Note: the PDK is modified. The flow below ran on IHP SG13G2 with a modified .lib file, in which the cells' delays, pin capacitances and power were randomly rescaled. The results are therefore not those of the original IHP SG13G2. The other PDK files (.lef, .gds, wire RC) are unchanged.

--- src/rtl/uart_pkg.sv ---
// uart_pkg: FSM states, parity modes and data-width codes shared by the configurable UART transmitter.
package uart_pkg;

    typedef enum logic [2:0] {
        IDLE,
        START,
        DATA,
        PARITY,
        STOP
    } state_t;

    localparam logic [1:0] PAR_NONE = 2'b00;
    localparam logic [1:0] PAR_EVEN = 2'b01;
    localparam logic [1:0] PAR_ODD  = 2'b10;

    localparam logic [1:0] DATA_BITS_5 = 2'b00;
    localparam logic [1:0] DATA_BITS_6 = 2'b01;
    localparam logic [1:0] DATA_BITS_7 = 2'b10;
    localparam logic [1:0] DATA_BITS_8 = 2'b11;

    // Index of the final data bit: code 00 sends bits 0..4, code 11 sends bits 0..7.
    function automatic logic [2:0] last_data_idx(input logic [1:0] code);
        return {1'b0, code} + 3'd4;
    endfunction

    // Code 11 is treated as no parity, like 00.
    function automatic logic parity_on(input logic [1:0] mode);
        return mode == PAR_EVEN || mode == PAR_ODD;
    endfunction

endpackage

--- src/rtl/uart_tx_fifo.sv ---
// uart_tx_fifo: power-of-two FIFO with sticky overflow; a push into a full FIFO succeeds only alongside a pop.
module uart_tx_fifo #(
    parameter int DEPTH = 4,
    parameter int WIDTH = 8
) (
    input  logic             clk,
    input  logic             sync_reset,
    input  logic             push,
    input  logic [WIDTH-1:0] push_data,
    input  logic             pop,
    output logic [WIDTH-1:0] pop_data,
    output logic             full,
    output logic             empty,
    output logic             overflow
);

    localparam int AW = $clog2(DEPTH);

    logic [WIDTH-1:0] mem [DEPTH];
    logic [AW-1:0]    wr_ptr;
    logic [AW-1:0]    rd_ptr;
    logic [AW:0]      count;
    logic             do_push;
    logic             do_pop;

    assign full     = count == (AW+1)'(DEPTH);
    assign empty    = count == '0;
    assign do_pop   = pop && !empty;
    assign do_push  = push && (!full || do_pop);
    assign pop_data = mem[rd_ptr];

    always_ff @(posedge clk) begin
        if (!sync_reset && do_push)
            mem[wr_ptr] <= push_data;
    end

    // Pointers wrap naturally because DEPTH is a power of two.
    always_ff @(posedge clk) begin
        if (sync_reset) begin
            wr_ptr   <= '0;
            rd_ptr   <= '0;
            count    <= '0;
            overflow <= 1'b0;
        end else begin
            wr_ptr   <= wr_ptr + AW'(do_push);
            rd_ptr   <= rd_ptr + AW'(do_pop);
            count    <= count + (AW+1)'(do_push) - (AW+1)'(do_pop);
            overflow <= overflow | (push && !do_push);
        end
    end

endmodule

--- src/rtl/uart_tx_cfg.sv ---
// uart_tx_cfg: FIFO-fed UART transmitter with per-frame latched data width, parity and stop-bit configuration.
module uart_tx_cfg
    import uart_pkg::*;
#(
    parameter int FIFO_DEPTH       = 4,
    parameter int BAUD_PERIOD_BITS = 16
) (
    input  logic                        clk,
    input  logic                        sync_reset,
    input  logic                        wr_en,
    input  logic [7:0]                  wr_data,
    input  logic [BAUD_PERIOD_BITS-1:0] baud_rate_period_m1,
    input  logic [1:0]                  cfg_data_bits,
    input  logic [1:0]                  cfg_parity,
    input  logic                        cfg_stop2,
    output logic                        fifo_full,
    output logic                        fifo_empty,
    output logic                        wr_overflow,
    output logic                        tx_active,
    output logic                        tx_done,
    output logic                        TXD
);

    state_t                      state;
    logic [BAUD_PERIOD_BITS-1:0] cnt;
    logic [2:0]                  bit_idx;
    logic [7:0]                  shreg;
    logic                        par_acc;
    logic [1:0]                  lat_bits;
    logic [1:0]                  lat_par;
    logic                        lat_stop2;
    logic                        stop_idx;
    logic [7:0]                  fifo_data;
    logic                        bit_end;
    logic                        frame_end;
    logic                        pop;

    assign bit_end   = cnt == baud_rate_period_m1;
    assign frame_end = state == STOP && bit_end && (!lat_stop2 || stop_idx);
    assign pop       = !fifo_empty && (state == IDLE || frame_end);

    uart_tx_fifo #(
        .DEPTH(FIFO_DEPTH),
        .WIDTH(8)
    ) u_fifo (
        .clk       (clk),
        .sync_reset(sync_reset),
        .push      (wr_en),
        .push_data (wr_data),
        .pop       (pop),
        .pop_data  (fifo_data),
        .full      (fifo_full),
        .empty     (fifo_empty),
        .overflow  (wr_overflow)
    );

    always_ff @(posedge clk) begin
        if (sync_reset) begin
            state     <= IDLE;
            cnt       <= '0;
            bit_idx   <= '0;
            shreg     <= '0;
            par_acc   <= 1'b0;
            lat_bits  <= '0;
            lat_par   <= '0;
            lat_stop2 <= 1'b0;
            stop_idx  <= 1'b0;
            TXD       <= 1'b1;
            tx_active <= 1'b0;
            tx_done   <= 1'b0;
        end else begin
            tx_done <= frame_end;
            cnt     <= (state == IDLE || bit_end) ? '0 : cnt + BAUD_PERIOD_BITS'(1);
            // A pop starts the next frame, either from IDLE or straight out of the last stop period.
            if (pop) begin
                state     <= START;
                TXD       <= 1'b0;
                tx_active <= 1'b1;
                shreg     <= fifo_data;
                lat_bits  <= cfg_data_bits;
                lat_par   <= cfg_parity;
                lat_stop2 <= cfg_stop2;
                bit_idx   <= '0;
                stop_idx  <= 1'b0;
                par_acc   <= 1'b0;
            end else if (bit_end) begin
                case (state)
                    START: begin
                        state   <= DATA;
                        TXD     <= shreg[0];
                        par_acc <= shreg[0];
                        shreg   <= shreg >> 1;
                    end
                    DATA: begin
                        if (bit_idx == last_data_idx(lat_bits)) begin
                            state <= parity_on(lat_par) ? PARITY : STOP;
                            TXD   <= parity_on(lat_par) ? par_acc ^ (lat_par == PAR_ODD) : 1'b1;
                        end else begin
                            bit_idx <= bit_idx + 3'd1;
                            TXD     <= shreg[0];
                            par_acc <= par_acc ^ shreg[0];
                            shreg   <= shreg >> 1;
                        end
                    end
                    PARITY: begin
                        state <= STOP;
                        TXD   <= 1'b1;
                    end
                    STOP: begin
                        if (frame_end) begin
                            state     <= IDLE;
                            tx_active <= 1'b0;
                        end else begin
                            stop_idx <= 1'b1;
                        end
                    end
                    default: ;
                endcase
            end
        end
    end

endmodule
--- config.mk ---
export PLATFORM = ihp-sg13g2
export DESIGN_NAME = uart_tx_cfg
export DESIGN_NICKNAME = d
export VERILOG_FILES = /design/src/rtl/uart_pkg.sv /design/src/rtl/uart_tx_fifo.sv /design/src/rtl/uart_tx_cfg.sv
export SDC_FILE = /design/constraint.sdc
export NUM_CORES = 1
export LEC_CHECK = 0
export BUFFER_PORTS_ARGS = -buffer_cell sg13g2_buf_2
export CORE_AREA = 24 24 163 166
export CTS_CLUSTER_DIAMETER = 40
export DETAILED_ROUTE_END_ITERATION = 6
export DIE_AREA = 0 0 187 190
export LIB_FILES = /design/modified/sg13g2_stdcell_typ_1p20V_25C.lib
export PLACE_DENSITY = 0.61
export SLEW_MARGIN = 10
export SYNTH_ARGS = -nofsm -noshare
export SYNTH_HDL_FRONTEND = slang
export SYNTH_HIERARCHICAL = 1
export SYNTH_SLANG_ARGS = --single-unit
--- constraint.sdc ---
create_clock -name clk -period 2.2 [get_ports clk]
set_input_delay 0.44 -clock clk [delete_from_list [all_inputs] [get_ports clk]]
set_output_delay 0.44 -clock clk [all_outputs]
set_load 0.01 [all_outputs]
--- ihp-sg13g2_excerpts/config.mk ---
# Excerpt of ihp-sg13g2/config.mk
# The design's config.mk overrides what is set with ?=.
export DONT_USE_CELLS += \
sg13g2_lgcp_1 \
sg13g2_sighold \
sg13g2_slgcp_1 \
sg13g2_dfrbp_2
export IO_PLACER_V ?= Metal2
export IO_PLACER_H ?= Metal3
export MIN_ROUTING_LAYER    ?= Metal2
export MAX_ROUTING_LAYER    ?= Metal5
--- ihp-sg13g2_excerpts/tech.lef ---
# Excerpt of ihp-sg13g2/lef/sg13g2_tech.lef
LAYER Metal1
  TYPE ROUTING ;
  DIRECTION HORIZONTAL ;
  PITCH 0.42 ;
  WIDTH 0.16 ;
END Metal1
LAYER Metal2
  TYPE ROUTING ;
  DIRECTION VERTICAL ;
  PITCH 0.48 ;
  WIDTH 0.20 ;
END Metal2
LAYER Metal3
  TYPE ROUTING ;
  DIRECTION HORIZONTAL ;
  PITCH 0.42 ;
  WIDTH 0.20 ;
END Metal3
LAYER Metal4
  TYPE ROUTING ;
  DIRECTION VERTICAL ;
  PITCH 0.48 ;
  WIDTH 0.20 ;
END Metal4
LAYER Metal5
  TYPE ROUTING ;
  DIRECTION HORIZONTAL ;
  PITCH 0.42 ;
  WIDTH 0.20 ;
END Metal5
# Excerpt of ihp-sg13g2/lef/sg13g2_stdcell.lef
SITE CoreSite
  CLASS CORE ;
  SIZE 0.48 BY 3.78 ;
END CoreSite
--- ihp-sg13g2_excerpts/setRC.tcl ---
# Excerpt of ihp-sg13g2/setRC.tcl
# kohm/um and pF/um, for estimates until the routed wires are extracted.
set_layer_rc -layer Metal2 -resistance 2.53519E-03 -capacitance 1.69121E-04
set_layer_rc -layer Metal3 -resistance 1.54329E-03 -capacitance 1.82832E-04
set_layer_rc -layer Metal4 -resistance 6.31424E-04 -capacitance 1.66454E-04
set_layer_rc -layer Metal5 -resistance 6.84051E-04 -capacitance 8.57431E-05
set_wire_rc -signal -resistance 2.07259E-03 -capacitance 1.73072E-04
set_wire_rc -clock -resistance 2.48603E-03 -capacitance 1.44812E-04
--- ihp-sg13g2_excerpts/modified/cells.lib ---
/* modified .lib (not the original values) */
/* An excerpt, not the whole library; the values are the modified ones that the flow read. It holds,
   for a selection of cell families, the type with the most instances after synthesis of the first
   run. It also covers part of the worst setup path after synthesis of the first run. Delay tables
   are given for some arcs of that path, cut to the rows and columns near its slews and loads. Of an
   arc's conditions, only those that set its delay on the path are kept. The other tables are
   samples, cut to their first index points. Everything else is left out. */
/* /design/modified/sg13g2_stdcell_typ_1p20V_25C.lib (modified) */
library (sg13g2_stdcell_typ_1p20V_25C) {
  delay_model : table_lookup;
  capacitive_load_unit (1,pf);
  leakage_power_unit : "1pW";
  time_unit : "1ns";
  voltage_unit : "1V";
  nom_voltage : 1.2;
  power_lut_template (POWER_7x7ds1) {
    variable_1 : input_transition_time;
    variable_2 : total_output_net_capacitance;
  }
  lu_table_template (TIMING_DELAY_7x7ds1) {
    variable_1 : input_net_transition;
    variable_2 : total_output_net_capacitance;
  }
  power_lut_template (passive_POWER_7x1ds1) {
    variable_1 : input_transition_time;
  }
  cell (sg13g2_a21oi_1) {
    area : 9.072;
    cell_leakage_power : 61.8176;
    pin (Y) {
      direction : "output";
      function : "!((A1*A2)+B1)";
      timing () {
        related_pin : "A1";
        timing_sense : negative_unate;
        timing_type : combinational;
        cell_fall (TIMING_DELAY_7x7ds1) {
          index_1 ("0.0186, 0.0966, 0.174");
          index_2 ("0.001, 0.0234, 0.039");
          values ( \
            "0.0446205, 0.151733, 0.224082", \
            "0.0775548, 0.199204, 0.272207", \
            "0.0981589, 0.240957, 0.31802" \
          );
        }
      }
    }
    pin (A1) {
      direction : "input";
      capacitance : 0.00253169;
    }
    pin (A2) {
      direction : "input";
      capacitance : 0.00256157;
    }
    pin (B1) {
      direction : "input";
      capacitance : 0.00241776;
    }
  }
  cell (sg13g2_and2_1) {
    area : 9.072;
    cell_leakage_power : 93.5748;
    pin (X) {
      direction : "output";
      function : "(A*B)";
    }
    pin (A) {
      direction : "input";
      capacitance : 0.00233916;
    }
    pin (B) {
      direction : "input";
      capacitance : 0.00233323;
    }
  }
  cell (sg13g2_and4_1) {
    area : 14.5152;
    pin (X) {
      direction : "output";
      function : "(A*B*C*D)";
      timing () {
        related_pin : "D";
        timing_sense : positive_unate;
        timing_type : combinational;
        cell_rise (TIMING_DELAY_7x7ds1) {
          index_1 ("0.0966, 0.174, 0.3294");
          index_2 ("0.001, 0.0234");
          values ( \
            "0.174324, 0.260882", \
            "0.195673, 0.283319", \
            "0.228495, 0.318961" \
          );
        }
      }
    }
    pin (A) {
      direction : "input";
      capacitance : 0.00218019;
    }
    pin (B) {
      direction : "input";
      capacitance : 0.00229613;
    }
    pin (C) {
      direction : "input";
      capacitance : 0.00229189;
    }
    pin (D) {
      direction : "input";
      capacitance : 0.00229922;
    }
  }
  cell (sg13g2_buf_1) {
    area : 7.2576;
    cell_leakage_power : 97.079;
    pin (X) {
      direction : "output";
      function : "A";
    }
    pin (A) {
      direction : "input";
      capacitance : 0.00196915;
    }
  }
  cell (sg13g2_buf_4) {
    area : 14.5152;
    pin (X) {
      direction : "output";
      function : "A";
      timing () {
        related_pin : "A";
        timing_sense : positive_unate;
        timing_type : combinational;
        cell_rise (TIMING_DELAY_7x7ds1) {
          index_1 ("0.0966, 0.174");
          index_2 ("0.001, 0.0936");
          values ( \
            "0.0945521, 0.159057", \
            "0.119338, 0.185921" \
          );
        }
      }
    }
    pin (A) {
      direction : "input";
      capacitance : 0.00322087;
    }
  }
  cell (sg13g2_dfrbpq_1) {
    area : 48.9888;
    cell_leakage_power : 408.413;
    pin (Q) {
      direction : "output";
      function : "IQ";
      timing () {
        related_pin : "CLK";
        timing_sense : non_unate;
        timing_type : rising_edge;
        cell_rise (TIMING_DELAY_7x7ds1) {
          index_1 ("0.0186, 0.0966");
          index_2 ("0.001, 0.0234");
          values ( \
            "0.154749, 0.21934", \
            "0.191944, 0.257105" \
          );
        }
      }
    }
    pin (CLK) {
      direction : "input";
      capacitance : 0.00240962;
      internal_power () {
        rise_power (passive_POWER_7x1ds1) {
          index_1 ("0.0186, 0.0966, 0.174");
          values ( \
            "0.0121515, 0.0117266, 0.0117556" \
          );
        }
      }
    }
    pin (D) {
      direction : "input";
      capacitance : 0.00123507;
    }
    pin (RESET_B) {
      direction : "input";
      capacitance : 0.00442539;
    }
    ff (IQ,IQN) {
      clear : "RESET_B'";
      clocked_on : "CLK";
      next_state : "D";
    }
  }
  cell (sg13g2_inv_1) {
    area : 5.4432;
    cell_leakage_power : 60.4831;
    pin (Y) {
      direction : "output";
      function : "!(A)";
      timing () {
        related_pin : "A";
        timing_sense : negative_unate;
        timing_type : combinational;
        cell_rise (TIMING_DELAY_7x7ds1) {
          index_1 ("0.0186, 0.0966");
          index_2 ("0.001, 0.0234");
          values ( \
            "0.0123388, 0.0509381", \
            "0.0239, 0.0764274" \
          );
        }
      }
    }
    pin (A) {
      direction : "input";
      capacitance : 0.00229396;
    }
  }
  cell (sg13g2_mux2_1) {
    area : 18.144;
    cell_leakage_power : 182.291;
    pin (X) {
      direction : "output";
      function : "(!S*A0)+(S*A1)";
      timing () {
        related_pin : "S";
        timing_sense : negative_unate;
        timing_type : combinational;
        when : "(A0 * !A1)";
        cell_fall (TIMING_DELAY_7x7ds1) {
          index_1 ("0.0186, 0.0966");
          index_2 ("0.001, 0.0234");
          values ( \
            "0.0845503, 0.124857", \
            "0.104915, 0.145178" \
          );
        }
      }
      internal_power () {
        related_pin : "S";
        rise_power (POWER_7x7ds1) {
          index_1 ("0.0186, 0.0966");
          index_2 ("0.001, 0.0234, 0.039");
          values ( \
            "0.00789679, 0.00822791, 0.00825184", \
            "0.00781732, 0.00813166, 0.00818246" \
          );
        }
      }
    }
    pin (A0) {
      direction : "input";
      capacitance : 0.00280836;
    }
    pin (A1) {
      direction : "input";
      capacitance : 0.00291346;
    }
    pin (S) {
      direction : "input";
      capacitance : 0.00510081;
    }
  }
  cell (sg13g2_nand2_1) {
    area : 7.2576;
    cell_leakage_power : 64.9965;
    pin (Y) {
      direction : "output";
      function : "!(A*B)";
      timing () {
        related_pin : "A";
        timing_sense : negative_unate;
        timing_type : combinational;
        cell_rise (TIMING_DELAY_7x7ds1) {
          index_1 ("0.0186, 0.0966, 0.174");
          index_2 ("0.001, 0.0234");
          values ( \
            "0.0247626, 0.0946777", \
            "0.0476391, 0.141169", \
            "0.0590554, 0.178006" \
          );
        }
      }
    }
    pin (A) {
      direction : "input";
      capacitance : 0.00277049;
    }
    pin (B) {
      direction : "input";
      capacitance : 0.002859;
    }
  }
  cell (sg13g2_nor2_1) {
    area : 7.2576;
    cell_leakage_power : 76.2896;
    pin (Y) {
      direction : "output";
      function : "!(A+B)";
    }
    pin (A) {
      direction : "input";
      capacitance : 0.0022197;
    }
    pin (B) {
      direction : "input";
      capacitance : 0.00213091;
    }
  }
  cell (sg13g2_nor4_2) {
    area : 21.7728;
    pin (Y) {
      direction : "output";
      function : "!(A+B+C+D)";
      timing () {
        related_pin : "A";
        timing_sense : negative_unate;
        timing_type : combinational;
        cell_rise (TIMING_DELAY_7x7ds1) {
          index_1 ("0.0186, 0.0966");
          index_2 ("0.001, 0.0468");
          values ( \
            "0.126773, 0.44017", \
            "0.155792, 0.469817" \
          );
        }
      }
    }
    pin (A) {
      direction : "input";
      capacitance : 0.00420398;
    }
    pin (B) {
      direction : "input";
      capacitance : 0.00417353;
    }
    pin (C) {
      direction : "input";
      capacitance : 0.0041406;
    }
    pin (D) {
      direction : "input";
      capacitance : 0.0040398;
    }
  }
  cell (sg13g2_o21ai_1) {
    area : 9.072;
    cell_leakage_power : 96.2464;
    pin (Y) {
      direction : "output";
      function : "!((A1+A2)*B1)";
      timing () {
        related_pin : "A2";
        timing_sense : negative_unate;
        timing_type : combinational;
        cell_fall (TIMING_DELAY_7x7ds1) {
          index_1 ("0.0186, 0.0966");
          index_2 ("0.001, 0.0234");
          values ( \
            "0.0342105, 0.116296", \
            "0.0544321, 0.146805" \
          );
        }
      }
    }
    pin (A1) {
      direction : "input";
      capacitance : 0.00242752;
    }
    pin (A2) {
      direction : "input";
      capacitance : 0.00240523;
    }
    pin (B1) {
      direction : "input";
      capacitance : 0.00231093;
    }
  }
  cell (sg13g2_or2_1) {
    area : 9.072;
    pin (X) {
      direction : "output";
      function : "(A+B)";
      timing () {
        related_pin : "B";
        timing_sense : positive_unate;
        timing_type : combinational;
        cell_rise (TIMING_DELAY_7x7ds1) {
          index_1 ("0.0186, 0.0966, 0.174");
          index_2 ("0.001, 0.0234, 0.039");
          values ( \
            "0.039143, 0.088362, 0.120856", \
            "0.0647734, 0.114515, 0.147119", \
            "0.0808447, 0.131219, 0.163701" \
          );
        }
      }
    }
    pin (A) {
      direction : "input";
      capacitance : 0.00232062;
    }
    pin (B) {
      direction : "input";
      capacitance : 0.00215929;
    }
  }
  cell (sg13g2_or3_1) {
    area : 12.7008;
    cell_leakage_power : 56.0846;
    pin (X) {
      direction : "output";
      function : "(A+B+C)";
    }
    pin (A) {
      direction : "input";
      capacitance : 0.00243858;
    }
    pin (B) {
      direction : "input";
      capacitance : 0.00237597;
    }
    pin (C) {
      direction : "input";
      capacitance : 0.0022589;
    }
  }
  cell (sg13g2_tiehi) {
    area : 7.2576;
    cell_leakage_power : 34.259;
    pin (L_HI) {
      direction : "output";
      function : "1";
    }
  }
  cell (sg13g2_xor2_1) {
    area : 14.5152;
    cell_leakage_power : 120.131;
    pin (X) {
      direction : "output";
      function : "(A^B)";
      timing () {
        related_pin : "B";
        timing_sense : positive_unate;
        timing_type : combinational;
        when : "!A";
        cell_fall (TIMING_DELAY_7x7ds1) {
          index_1 ("0.0186, 0.0966");
          index_2 ("0.001, 0.0234");
          values ( \
            "0.0623427, 0.109245", \
            "0.0863771, 0.134391" \
          );
        }
      }
      internal_power () {
        related_pin : "B";
        rise_power (POWER_7x7ds1) {
          index_1 ("0.0186, 0.0966");
          index_2 ("0.001, 0.0234");
          values ( \
            "0.0108355, 0.010197", \
            "0.00977285, 0.0096882" \
          );
        }
      }
    }
    pin (A) {
      direction : "input";
      capacitance : 0.00379188;
    }
    pin (B) {
      direction : "input";
      capacitance : 0.0033895;
    }
  }
}
Results with the modified .lib:
# Use of the excerpt's cells after synthesis of the first run
[synth_cell_usage] lib_cell="dfrbpq_1" count=80 area_um2=3919.1
[synth_cell_usage] lib_cell="nor2_1" count=41 area_um2=297.6
[synth_cell_usage] lib_cell="mux2_1" count=36 area_um2=653.2
[synth_cell_usage] lib_cell="xor2_1" count=30 area_um2=435.5
[synth_cell_usage] lib_cell="nand2_1" count=27 area_um2=196.0
[synth_cell_usage] lib_cell="a21oi_1" count=26 area_um2=235.9
[synth_cell_usage] lib_cell="inv_1" count=14 area_um2=76.2
[synth_cell_usage] lib_cell="buf_1" count=13 area_um2=94.3
[synth_cell_usage] lib_cell="and2_1" count=6 area_um2=54.4
[synth_cell_usage] lib_cell="nor4_2" count=5 area_um2=108.9
[synth_cell_usage] lib_cell="o21ai_1" count=5 area_um2=45.4
[synth_cell_usage] lib_cell="and4_1" count=3 area_um2=43.5
[synth_cell_usage] lib_cell="buf_4" count=2 area_um2=29.0
[synth_cell_usage] lib_cell="or3_1" count=2 area_um2=25.4
[synth_cell_usage] lib_cell="tiehi" count=2 area_um2=14.5
[synth_cell_usage] lib_cell="or2_1" count=1 area_um2=9.1
[synth_cell_usage] lib_cell="types not in the excerpt (21)" count=90 area_um2=1280.9
[synth_cell_usage] lib_cell="total" count=383 area_um2=7518.8

# Slew, load and delay along the worst setup path after synthesis of the first run
# No wires, ideal clock.
[synth_path_start] path_kind="input to register" input_arrival_ns=0.4400
[synth_arcs] lib_cell="xor2_1" pins="B->X" edges="fall->fall" input_transition_ns=0.0000 load_cap_pF=0.0042 cell_delay_ns=0.0634 t_out_ns=0.5034
[synth_arcs] lib_cell="nor4_2" pins="A->Y" edges="fall->rise" input_transition_ns=0.0378 load_cap_pF=0.0053 cell_delay_ns=0.1636 t_out_ns=0.6670
[synth_arcs] lib_cell="and4_1" pins="D->X" edges="rise->rise" input_transition_ns=0.1239 load_cap_pF=0.0020 cell_delay_ns=0.1857 t_out_ns=0.8527
[synth_arcs] lib_cell="buf_1" pins="A->X" edges="rise->rise" input_transition_ns=0.0380 load_cap_pF=0.0209 cell_delay_ns=0.0978 t_out_ns=0.9505
[synth_arcs] lib_cell="a21oi_1" pins="A1->Y" edges="rise->fall" input_transition_ns=0.0789 load_cap_pF=0.0042 cell_delay_ns=0.0870 t_out_ns=1.0375
[synth_arcs] lib_cell="inv_1" pins="A->Y" edges="fall->rise" input_transition_ns=0.0620 load_cap_pF=0.0065 cell_delay_ns=0.0301 t_out_ns=1.0676
[synth_arcs] lib_cell="buf_1" pins="A->X" edges="rise->rise" input_transition_ns=0.0255 load_cap_pF=0.0442 cell_delay_ns=0.1482 t_out_ns=1.2158
[synth_arcs] lib_cell="or2_1" pins="B->X" edges="rise->rise" input_transition_ns=0.1577 load_cap_pF=0.0025 cell_delay_ns=0.0809 t_out_ns=1.2967
[synth_arcs] lib_cell="o21ai_1" pins="A2->Y" edges="rise->fall" input_transition_ns=0.0200 load_cap_pF=0.0094 cell_delay_ns=0.0654 t_out_ns=1.3621
[synth_arcs] lib_cell="nor4_2" pins="D->Y" edges="fall->rise" input_transition_ns=0.0659 load_cap_pF=0.0034 cell_delay_ns=0.1041 t_out_ns=1.4662
[synth_arcs] lib_cell="buf_4" pins="A->X" edges="rise->rise" input_transition_ns=0.1083 load_cap_pF=0.0412 cell_delay_ns=0.1264 t_out_ns=1.5927
[synth_arcs] lib_cell="mux2_1" pins="S->X" edges="rise->fall" input_transition_ns=0.0504 load_cap_pF=0.0012 cell_delay_ns=0.0933 t_out_ns=1.6859
[synth_path_end] arrival_ns=1.6859 t_required_ns=2.0840 slack_ns=0.3980

Results with the modified .lib:
==> results of run 1 <==
==> worst max-delay path, stage by stage <==
cell and delay [ns]:
buf_2 0.05, xor2_1 0.08, nor4_2 0.20, and4_1 0.21, a21oi_1 0.16, inv_1 0.10, or2_1 0.07, o21ai_1 0.08
nor4_2 0.11, buf_1 0.23, mux2_1 0.13
==> sequential cells by signal, summed over array words and instances, names as in the netlist, 2 cells and up <==
name	count
state	3
u_fifo/count	3
u_fifo/mem	32
u_fifo/rd_ptr	2
u_fifo/wr_ptr	2
shreg	8
lat_bits	2
cnt	16
lat_par	2
bit_idx	3
==> kinds of logic after synthesis <==
group / Yosys count / synth area share [%]
AO/OA/AOI/OAI: 42 / 5.74
XOR/XNOR: 41 / 7.92
buffers and inverters: 34 / 4.13
flip-flops: 80 / 52.1
multiplexers: 44 / 12.7
other: 2 / 0.193
AND/OR/NAND/NOR: 140 / 17.2
==> routing by layer <==
metal | global-route usage [%] | vias to the layer above | wire length [µm]
Metal4 | 0 | 0 | 74
Metal5 | 0 | - | 0
Metal3 | 7.63 | 18 | 5330
Metal1 | - | 1582 | -
Metal2 | 11.5 | 1295 | 6480
==> area by class of cell <==
type | instances | area [µm²]
sequential | 80 | 3920
multi-input combinational | 267 | 3270
fill | 1088 | 9790
inverter | 14 | 76.2
tie | 80 | 581
timing repair buffer | 58 | 488
clock buffer | 17 | 749
==> synthesized netlist by cell type <==
cell / number / area, µm²
tiehi: 2 / 14.5
buf_1: 13 / 94.3
mux2_1: 36 / 653
and3_1: 2 / 25.4
or3_2: 1 / 14.5
nor2b_2: 1 / 12.7
and2_1: 6 / 54.4
nand3_1: 13 / 118
buf_4: 2 / 29.0
or3_1: 2 / 25.4
nor2_1: 41 / 298
a221oi_1: 7 / 102
buf_2: 2 / 18.1
xnor2_1: 11 / 160
or4_1: 1 / 14.5
and4_1: 3 / 43.5
buf_8: 2 / 47.2
nor3_2: 1 / 16.3
nor2b_1: 9 / 81.6
nand2_1: 27 / 196
nor3_1: 9 / 81.6
buf_16: 1 / 45.4
or2_1: 1 / 9.07
xor2_1: 30 / 435
nand2b_1: 8 / 72.6
a22oi_1: 2 / 21.7
a21oi_1: 26 / 236
nand4_1: 4 / 43.5
o21ai_1: 5 / 45.4
a21oi_2: 1 / 14.5
dfrbpq_1: 80 / 3920
mux4_1: 8 / 305
nor4_1: 1 / 10.9
inv_1: 14 / 76.2
nand3b_1: 5 / 63.5
nor4_2: 5 / 109
a21o_1: 1 / 12.7
==> path summary, 6_finish.rpt <==
| check | start | to |
|---|---|---|
| max | baud_rate_period_m1[1] | u_fifo/mem[0][4]$_DFFE_PP_ |
| min | u_fifo/mem[0][7]$_DFFE_PP_ | u_fifo/mem[0][7]$_DFFE_PP_ |
| max reg2reg | cnt[1]$_SDFF_PP0_ | u_fifo/mem[0][4]$_DFFE_PP_ |
| min reg2reg | u_fifo/mem[0][7]$_DFFE_PP_ | u_fifo/mem[0][7]$_DFFE_PP_ |
==> report_power, final <==
group          switching, mW  internal [mW]  total [mW]
clock network          0.412           1.40        1.81
logic                  0.142          0.189       0.331
registers             0.0744           2.47        2.54
total                  0.628           4.06        4.69
==> metrics by stage <==
| step | total power [mW] | std cells | setup WS, ns |
|---|---|---|---|
| 2_1_floorplan | 2.79 | 461 | 0.398 |
| 3_3_place_gp | 2.88 | 499 | 0.205 |
| 3_5_place_dp | 2.89 | 499 | 0.206 |
| 4_1_cts | 4.72 | 516 | 0.430 |
| 5_1_grt | 4.83 | 516 | 0.305 |
| 6_report | 4.69 | 516 | 0.463 |
==> key figures, run 1 <==
Finish
  – Cell area after layout: 0.00909 mm²
  – Synthesis-to-finish area growth: 20.9%
  – Commonest cells after routing, fill and taps aside: 80 x dfrbpq_1, 80 x tiehi, 41 x nor2_1
  – Diode count: 0
  – Fraction of layout cells with a size suffix above 1: 12.2%
  – Final #Nets: 550
  – Utilization after layout: 48.1%

STA
  – Final period util: 78.9%
  – Tightest Pin Transition: 0.313 ns
  – Final Critical Period: 1.74 ns
  – RSZ-0062 raised after global routing: false
  – Worst relative slew slack: 87.5%
  – Worst hold slack: 0.268 ns
  – Worst Skew: 0.00766 ns
  – Final Max Slew Viols: 0
  – Setup TNS: 0 ns
  – Max-fanout violation count: 1
  – Setup violators final: 0
  – Final hold viol count: 0
  – Maximum clock rate: 576 MHz

Critical path
  – CP max FO: 8
  – Flop-to-flop setup slack: 0.47 ns
  – CP endpoint kind: flop
  – Worst Setup Start Kind: input pin
  – Worst Path Required: 2.31 ns
  – Critical path type: input pin to flop
  – Worst r2r path cells: 10
  – Critical path arrival: 1.84 ns

Clock tree
  – TritonCTS clock tree: built
  – Clk Latency, worst-skew pair: 0.23 ns
  – Post-CTS setup buffers: 0
  – Post-CTS sizing: 0
  – Root Buffer: buf_8
  – Clock Sinks: 80
  – Reg clk slew, reported paths: 0.02 ns
  – Clock buffer count from CTS: 17
  – H-tree depth: 4
  – Hold_buf cts: 0
  – Clock Path Buffers: 2

Hold path
  – Hold Crit Class: flop to flop
  – Hold path depth: 1

Drt
  – DR vias: 2895
  – Wire per inst: 23.0 µm
  – Drt first pass iters: 4
  – DRT antenna net count: 0
  – WL final: 11900 µm
  – # DRC: 0
  – DR iter-0 viols: 116
  – Vias/cell: 5.61

Job
  – Max Cap Violations: 0

Place
  – Placed Area: 0.00834 mm²
  – Final Wtd Congestion: 0.468
  – Dpl hpwl: 9180 µm
  – I/O Buffers: 37

Synth
  – Distinct cells, synth: 37
  – Gate Count Post-Synth: 383
  – Average cell area after synthesis: 19.6 µm²
  – Register area share after synthesis: 52.1%
  – Ys Warns: 4
  – #FFs+latches synth: 80
  – Synthesized area: 0.00752 mm²

Global routing
  – Largest net degree at the start of global routing: 17
  – Antenna violations before repair: 0
  – Vias in the first global route: 3001
  – First-pass GRT wire length: 18900 µm
  – Tot GR Track Use: 4.69%
  – Remaining global-route overflow: 0

Run status
  – Failing checks: fanout limit
  – Outcome: finished with violations

Die
  – Die height: 190 µm
  – Die width: 187 µm
  – Taps Inserted: 0
  – Die area: 0.0355 mm²
  – Starting Density: 39.8%
  – IO Pins: 38
  – Core footprint: 0.0189 mm²
  – Num rows: 36

Pwr
  – Worst vdd ir: 24400 µV
  – Pleak: 414 nW
  – Pwr/cell area: 516 mW/mm²
Power figures use the tool's default switching activity.
==> run 2: changes to the inputs <==
==> constraint.sdc (replaced) <==
create_clock -name clk -period 1.6 [get_ports clk]
set_input_delay 0.32 -clock clk [delete_from_list [all_inputs] [get_ports clk]]
set_output_delay 0.32 -clock clk [all_outputs]
set_load 0.01 [all_outputs]
Results with the modified .lib:
==> key figures, run 2 (synthesis results as in run 1) <==
Die
  – Die width: 187 µm (unchanged)
  – Taps Inserted: 0 (unchanged)
  – Die height: 190 µm (unchanged)
  – Num rows: 36 (unchanged)
  – Core footprint: 0.0189 mm² (unchanged)
  – IO Pins: 38 (unchanged)
  – Die area: 0.0355 mm² (unchanged)
  – Starting Density: 39.8% (unchanged)

Clock tree
  – H-tree depth: 4 (unchanged)
  – Reg clk slew, reported paths: 0.02 ns (about the same)
  – Root Buffer: buf_8 (unchanged)
  – Clock buffer count from CTS: 17 (unchanged)
  – TritonCTS clock tree: built (unchanged)
  – Clock Path Buffers: 2 (unchanged)
  – Clk Latency, worst-skew pair: 0.23 ns (about the same)
  – Hold_buf cts: 0 (unchanged)
  – Clock Sinks: 80 (unchanged)
  – Post-CTS setup buffers: 0 (unchanged)

Finish
  – Final #Nets: 566 (was 550)
  – Commonest non-fill, non-tap cell in the layout: tiehi
  – Commonest cells after routing, fill and taps aside: 80 x tiehi, 79 x dfrbpq_1, 43 x buf_2 (was 80 x dfrbpq_1, 80 x tiehi, 41 x nor2_1)
  – Registers with the most flip-flops: u_fifo/mem x32, cnt x16, shreg x8 (unchanged)
  – Utilization after layout: 49.0% (was 48.1%)
  – Max reg flops: 32 (unchanged)
  – Diode count: 0 (unchanged)
  – Fraction of layout cells with a size suffix above 1: 14.1% (was 12.2%)
  – Biggest register: u_fifo/mem (unchanged)
  – Synthesis-to-finish area growth: 23.0% (was 20.9%)
  – Layout Cells excl Fill: 532 (was 516)

Critical path
  – Reg2reg end: u_fifo/mem[0][1]$_DFFE_PP_ (was u_fifo/mem[0][4]$_DFFE_PP_)
  – Critical path arrival: 1.57 ns (was 1.84 ns)
  – Worst Setup Start Kind: flop (was input pin)
  – Max incr delay on CP: 0.21 ns (was 0.23 ns)
  – Worst path bufs/invs: 2 (was 3)
  – Critical-path top delay cell: and4_1 (was buf_1)
  – CP max FO: 8 (unchanged)
  – Worst path cell trace: xor2_1 -> nor4_2 -> and4_1 -> a21oi_1 -> inv_1 -> or2_1 -> o21ai_1 -> nor4_2 -> buf_4 -> mux2_1 (was buf_2 -> xor2_1 -> nor4_2 -> and4_1 -> a21oi_1 -> inv_1 -> or2_1 -> o21ai_1 -> nor4_2 -> buf_1 -> mux2_1)
  – Worst Path Required: 1.70 ns (was 2.31 ns)
  – Critical path type: flop to flop (was input pin to flop)
  – Worst r2r path cells: 10 (unchanged)
  – Critical path's top delay family: simple AND/OR/NAND/NOR gates (unchanged)
  – Cell repeated most along the worst path: nor4_2 (unchanged)
  – CP endpoint kind: flop (unchanged)
  – Flop-to-flop setup slack: 0.13 ns (was 0.47 ns)
  – Reg2Reg Launch Point: cnt[4]$_SDFF_PP0_ (was cnt[1]$_SDFF_PP0_)

Drt
  – DR iter-0 viols: 113 (was 116)
  – # DRC: 0 (unchanged)
  – Vias/cell: 5.55 (was 5.61)
  – Wire per inst: 22.8 µm (was 23.0 µm)
  – WL final: 12100 µm (was 11900 µm)
  – Drt first pass iters: 4 (unchanged)
  – DR vias: 2950 (was 2895)
  – DRT antenna net count: 0 (unchanged)

Hold path
  – Hold path depth: 2 (was 1)
  – Hold Crit Class: input pin to flop (was flop to flop)
  – Hold-critical path endpoint: u_fifo/mem[1][1]$_DFFE_PP_ (was u_fifo/mem[0][7]$_DFFE_PP_)
  – Hold Crit Start: wr_data[1] (was u_fifo/mem[0][7]$_DFFE_PP_)

Pwr
  – Reg power frac: 54.0% (was 54.3%)
  – Switching pwr: 869 µW (was 628 µW)
  – Pwr/cell area: 699 mW/mm² (was 516 mW/mm²)
  – Clock power frac: 38.6% (was 38.7%)
  – Power consumption: 6.47 mW (was 4.69 mW)
  – Worst vdd ir: 8360 µV (was 24400 µV)
  – Combinational power share: 7.4% (was 7.1%)
  – Sw Ratio: 13.4% (about the same)
  – Pleak: 409 nW (was 414 nW)
  – Cell-internal power: 5.60 mW (was 4.06 mW)

STA
  – Setup violators final: 0 (unchanged)
  – Worst Skew: 0.0153 ns (was 0.00766 ns)
  – Final period util: 91.8%
  – Max-fanout violation count: 1 (unchanged)
  – Worst relative slew slack: 88.9% (was 87.5%)
  – Final Critical Period: 1.47 ns
  – Maximum clock rate: 681 MHz
  – Final Max Slew Viols: 0 (unchanged)
  – PnR worst setup slack: 0.131 ns (was 0.463 ns)
  – Setup TNS: 0 ns (unchanged)
  – Tightest Pin Transition: 0.278 ns (was 0.313 ns)
  – Final hold viol count: 0 (unchanged)

Global routing
  – Antenna violations before repair: 0 (unchanged)
  – Metal3 Resource Use GR: 7.72% (was 7.63%)
  – Remaining global-route overflow: 0 (unchanged)
  – Metal2 usage: 12.1% (was 11.5%)
  – Busiest grt layer: Metal2 (unchanged)
  – Tot GR Track Use: 4.84% (was 4.69%)
  – Vias in the first global route: 3169 (was 3001)
  – First-pass GRT wire length: 19800 µm (was 18900 µm)
  – Metal4 Resource Use GR: 0% (unchanged)
  – Largest net degree at the start of global routing: 17 (unchanged)

Place
  – I/O Buffers: 37 (unchanged)
  – Setup WS pre-CTS: -0.0557 ns (was 0.206 ns)
  – Final Wtd Congestion: 0.475 (was 0.468)
  – Dpl hpwl: 9340 µm (was 9180 µm)
  – Cell count after placement: 515 (was 499)

Job
  – Max Cap Violations: 0 (unchanged)

Run status
  – Failing checks: fanout limit (unchanged)
  – Outcome: finished with violations (unchanged)
## run 2: worst max-delay path by stage
stage | start | end | slack (ns) | depth (start not counted)
floorplan | baud_rate_period_m1[14] | u_fifo/mem[0][0]$_DFFE_PP_ | 0.03 | 12
global placement | baud_rate_period_m1[14] | shreg[3]$_SDFFE_PP0P_ | -0.04 | 10
global route | cnt[1]$_SDFF_PP0_ | u_fifo/mem[0][4]$_DFFE_PP_ | -0.02 | 10
CTS | cnt[14]$_SDFF_PP0_ | shreg[4]$_SDFFE_PP0P_ | 0.11 | 9
detailed placement | baud_rate_period_m1[14] | shreg[4]$_SDFFE_PP0P_ | -0.06 | 10
finish | cnt[4]$_SDFF_PP0_ | u_fifo/mem[0][1]$_DFFE_PP_ | 0.13 | 10
## run 2: metal layers
layer,up-vias,routed length (µm)
Metal1,1609,-
Metal2,1296,6420
Metal3,43,5320
Metal4,2,338
Metal5,-,33
## run 2: through the flow
stage | area, µm² | hold WS, ns
floorplan | 8090 | 0.253
global placement | 8470 | 0.261
detailed placement | 8470 | 0.262
CTS | 9220 | 0.231
global route | 9250 | 0.216
finish | 9250 | 0.248
## run 2: area by class of cell
cell class / count / area, µm²
Multi-Input combinational cell: 267 / 3290
Inverter: 14 / 76.2
Clock buffer: 17 / 749
Fill cell: 1075 / 9630
Timing Repair Buffer: 74 / 637
Tie cell: 80 / 581
Sequential cell: 80 / 3920
## run 2: repair_timing
| item | 4_1_cts | 5_1_grt |
|---|---|---|
| setup endpoints to repair | 0 | 19 |
| endpoints found under the hold margin | 0 | 0 |
| resized for setup | 0 | 8 |
## run 2: power by group through the flow
stage,Sequential (mW),Clock (mW),Combinational (mW)
after floorplan,3.48,0,0.362
after global placement,3.51,0,0.464
after detailed placement,3.52,0,0.472
after CTS,3.50,2.53,0.477
after global routing,3.52,2.61,0.542
final,3.49,2.50,0.477
## run 2: worst reg2reg max path, stage delays in order, from the launching register on
cell and delay, ns:
dfrbpq_1 0.20, xor2_1 0.09, nor4_2 0.20, and4_1 0.21, a21oi_1 0.09, inv_1 0.04
or2_1 0.05, o21ai_1 0.06, nor4_2 0.15, buf_4 0.16, mux2_1 0.10
==> run 3: changes to the inputs <==
--- a/config.mk
+++ b/config.mk
@@ -6,12 +6,14 @@
 export NUM_CORES = 1
 export LEC_CHECK = 0
 export BUFFER_PORTS_ARGS = -buffer_cell sg13g2_buf_2
+export CELL_PAD_IN_SITES_DETAIL_PLACEMENT = 1
+export CELL_PAD_IN_SITES_GLOBAL_PLACEMENT = 1
 export CORE_AREA = 24 24 163 166
 export CTS_CLUSTER_DIAMETER = 40
 export DETAILED_ROUTE_END_ITERATION = 6
 export DIE_AREA = 0 0 187 190
 export LIB_FILES = /design/modified/sg13g2_stdcell_typ_1p20V_25C.lib
-export PLACE_DENSITY = 0.61
+export PLACE_DENSITY = 0.7
 export SLEW_MARGIN = 10
 export SYNTH_ARGS = -nofsm -noshare
 export SYNTH_HDL_FRONTEND = slang
Results with the modified .lib:
==> key figures, run 3 (synthesis results as in run 1) <==
Run status
  – Outcome: finished with violations (unchanged)
  – Failing checks: fanout limit (unchanged)

Finish
  – Layout Cells excl Fill: 545 (was 532)
  – Cell area after layout: 0.00934 mm² (was 0.00925 mm²)
  – Final #Nets: 579 (was 566)
  – Commonest cells after routing, fill and taps aside: 80 x tiehi, 75 x dfrbpq_1, 43 x buf_2 (was 80 x tiehi, 79 x dfrbpq_1, 43 x buf_2)
  – Synthesis-to-finish area growth: 24.2% (was 23.0%)
  – Fill cells: 1234 (was 1075)
  – Commonest non-fill, non-tap cell in the layout: tiehi (unchanged)
  – Max reg flops: 32 (unchanged)
  – Diode count: 0 (unchanged)
  – Fraction of layout cells with a size suffix above 1: 14.1% (about the same)
  – Registers with the most flip-flops: u_fifo/mem x32, cnt x16, shreg x8 (unchanged)
  – Biggest register: u_fifo/mem (unchanged)

Clock tree
  – Root Buffer: buf_8 (unchanged)
  – Clock Path Buffers: 2 (unchanged)
  – Clock buffer count from CTS: 17 (unchanged)
  – Clock Sinks: 80 (unchanged)
  – Clk Latency, worst-skew pair: 0.23 ns (about the same)
  – Reg clk slew, reported paths: 0.02 ns (about the same)
  – TritonCTS clock tree: built (unchanged)
  – Hold_buf cts: 0 (unchanged)
  – H-tree depth: 4 (unchanged)

Die
  – Num rows: 36 (unchanged)
  – Starting Density: 39.8% (unchanged)
  – Taps Inserted: 0 (unchanged)
  – Die area: 0.0355 mm² (unchanged)
  – IO Pins: 38 (unchanged)
  – Die height: 190 µm (unchanged)
  – Core footprint: 0.0189 mm² (unchanged)
  – Die width: 187 µm (unchanged)

STA
  – Tightest Pin Transition: 0.352 ns (was 0.278 ns)
  – Maximum clock rate: 675 MHz (was 681 MHz)
  – RSZ-0062 raised after global routing: false
  – Final hold viol count: 0 (unchanged)
  – Setup violators final: 0 (unchanged)
  – Final Max Slew Viols: 0 (unchanged)
  – Worst Skew: 0.00966 ns (was 0.0153 ns)
  – Final Critical Period: 1.48 ns (was 1.47 ns)
  – Worst hold slack: 0.248 ns (about the same)
  – Worst relative slew slack: 85.9% (was 88.9%)
  – Max-fanout violation count: 1 (unchanged)
  – Final period util: 92.6% (was 91.8%)
  – PnR worst setup slack: 0.118 ns (was 0.131 ns)

Critical path
  – Worst Path Required: 1.70 ns (about the same)
  – Flop-to-flop setup slack: 0.12 ns (was 0.13 ns)
  – Worst Setup Start Kind: flop (unchanged)
  – Critical path type: flop to flop (unchanged)
  – CP endpoint kind: flop (unchanged)
  – CP max FO: 4 (was 8)
  – Critical path arrival: 1.59 ns (was 1.57 ns)

Global routing
  – Largest net degree at the start of global routing: 17 (unchanged)
  – First-pass GRT wire length: 20900 µm (was 19800 µm)
  – Vias in the first global route: 3310 (was 3169)
  – Remaining global-route overflow: 0 (unchanged)
  – Tot GR Track Use: 5.19% (was 4.84%)
  – Antenna violations before repair: 0 (unchanged)

Pwr
  – Pwr/cell area: 692 mW/mm² (was 699 mW/mm²)
  – Pleak: 377 nW (was 409 nW)
  – Worst vdd ir: 4810 µV (was 8360 µV)

Place
  – Cell count after placement: 520 (was 515)
  – Dpl hpwl: 9950 µm (was 9340 µm)
  – I/O Buffers: 37 (unchanged)
  – Setup WS pre-CTS: -0.0698 ns (was -0.0557 ns)
  – Placed Area: 0.00850 mm² (was 0.00847 mm²)
  – Final Wtd Congestion: 0.477 (was 0.475)

Drt
  – Drt first pass iters: 4 (unchanged)
  – Vias/cell: 5.47 (was 5.55)
  – WL Metal2: 7240 µm (was 6420 µm)
  – DR iter-0 viols: 106 (was 113)
  – Metal3 WL post-DR: 5560 µm (was 5320 µm)
  – Metal4 Routed Length: 111 µm (was 338 µm)
  – DR vias: 2980 (was 2950)
  – DRT antenna net count: 0 (unchanged)
  – WL final: 12900 µm (was 12100 µm)
  – # DRC: 0 (unchanged)
  – Wire per inst: 23.7 µm (was 22.8 µm)

Hold path
  – Hold Crit Class: input pin to flop (unchanged)

Job
  – Max Cap Violations: 0 (unchanged)
## run 3: what timing repair did
item	in CTS	in global routing
setup endpoints to repair	0	47
endpoints found under the hold margin	0	0
resized for setup	0	9
setup buffers	0	8
## run 3: final timing paths
check / from / to / cells after the start
worst min register to register: u_fifo/mem[1][0]$_DFFE_PP_ / u_fifo/mem[1][0]$_DFFE_PP_ / 1
worst max-delay path: cnt[7]$_SDFF_PP0_ / u_fifo/count[2]$_SDFF_PP0_ / 11
worst max register to register: cnt[7]$_SDFF_PP0_ / u_fifo/count[2]$_SDFF_PP0_ / 11
worst min-delay path: wr_data[0] / u_fifo/mem[1][0]$_DFFE_PP_ / 2
## run 3: per-layer routing
metal	up-vias	GRT usage (%)	share of wire [%]
Metal5	-	0	0
Metal4	0	0.0746	0.86
Metal3	16	8.11	43
Metal2	1330	13.1	56
Metal1	1634	-	-
## run 3: per-stage QoR
step / utilization (%) / total power [mW] / setup TNS, ns
after detailed placement: 45.0 / 4.00 / -1.60
after CTS: 49.0 / 6.52 / 0
after global routing: 49.5 / 6.69 / 0
after global placement: 45.0 / 3.97 / -0.446
after floorplan: - / 3.84 / 0
final: 49.5 / 6.46 / 0
## run 3: area by class of cell
class	count	area [µm²]	area share (%)
Multi-Input combinational cell	267	3280	35.1
Timing Repair Buffer	87	724	7.75
Tie cell	80	581	6.22
Clock buffer	17	749	8.02
Inverter	14	76.2	0.816
Sequential cell	80	3930	42.1
## run 3: critical path: stages (launching register included)
cell	delay, ns
dfrbpq_1	0.19
xor2_1	0.09
nor4_2	0.15
buf_2	0.10
and4_1	0.18
a21oi_1	0.09
inv_1	0.05
buf_1	0.09
nor2b_1	0.17
nand2b_1	0.09
a21oi_1	0.09
nor4_1	0.06
## run 3: report_power, final
| part | internal, mW | total, mW | switching [mW] |
|---|---|---|---|
| registers | 3.40 | 3.49 | 0.0988 |
| clock network | 1.93 | 2.49 | 0.563 |
| logic | 0.275 | 0.479 | 0.204 |
| total | 5.60 | 6.46 | 0.866 |
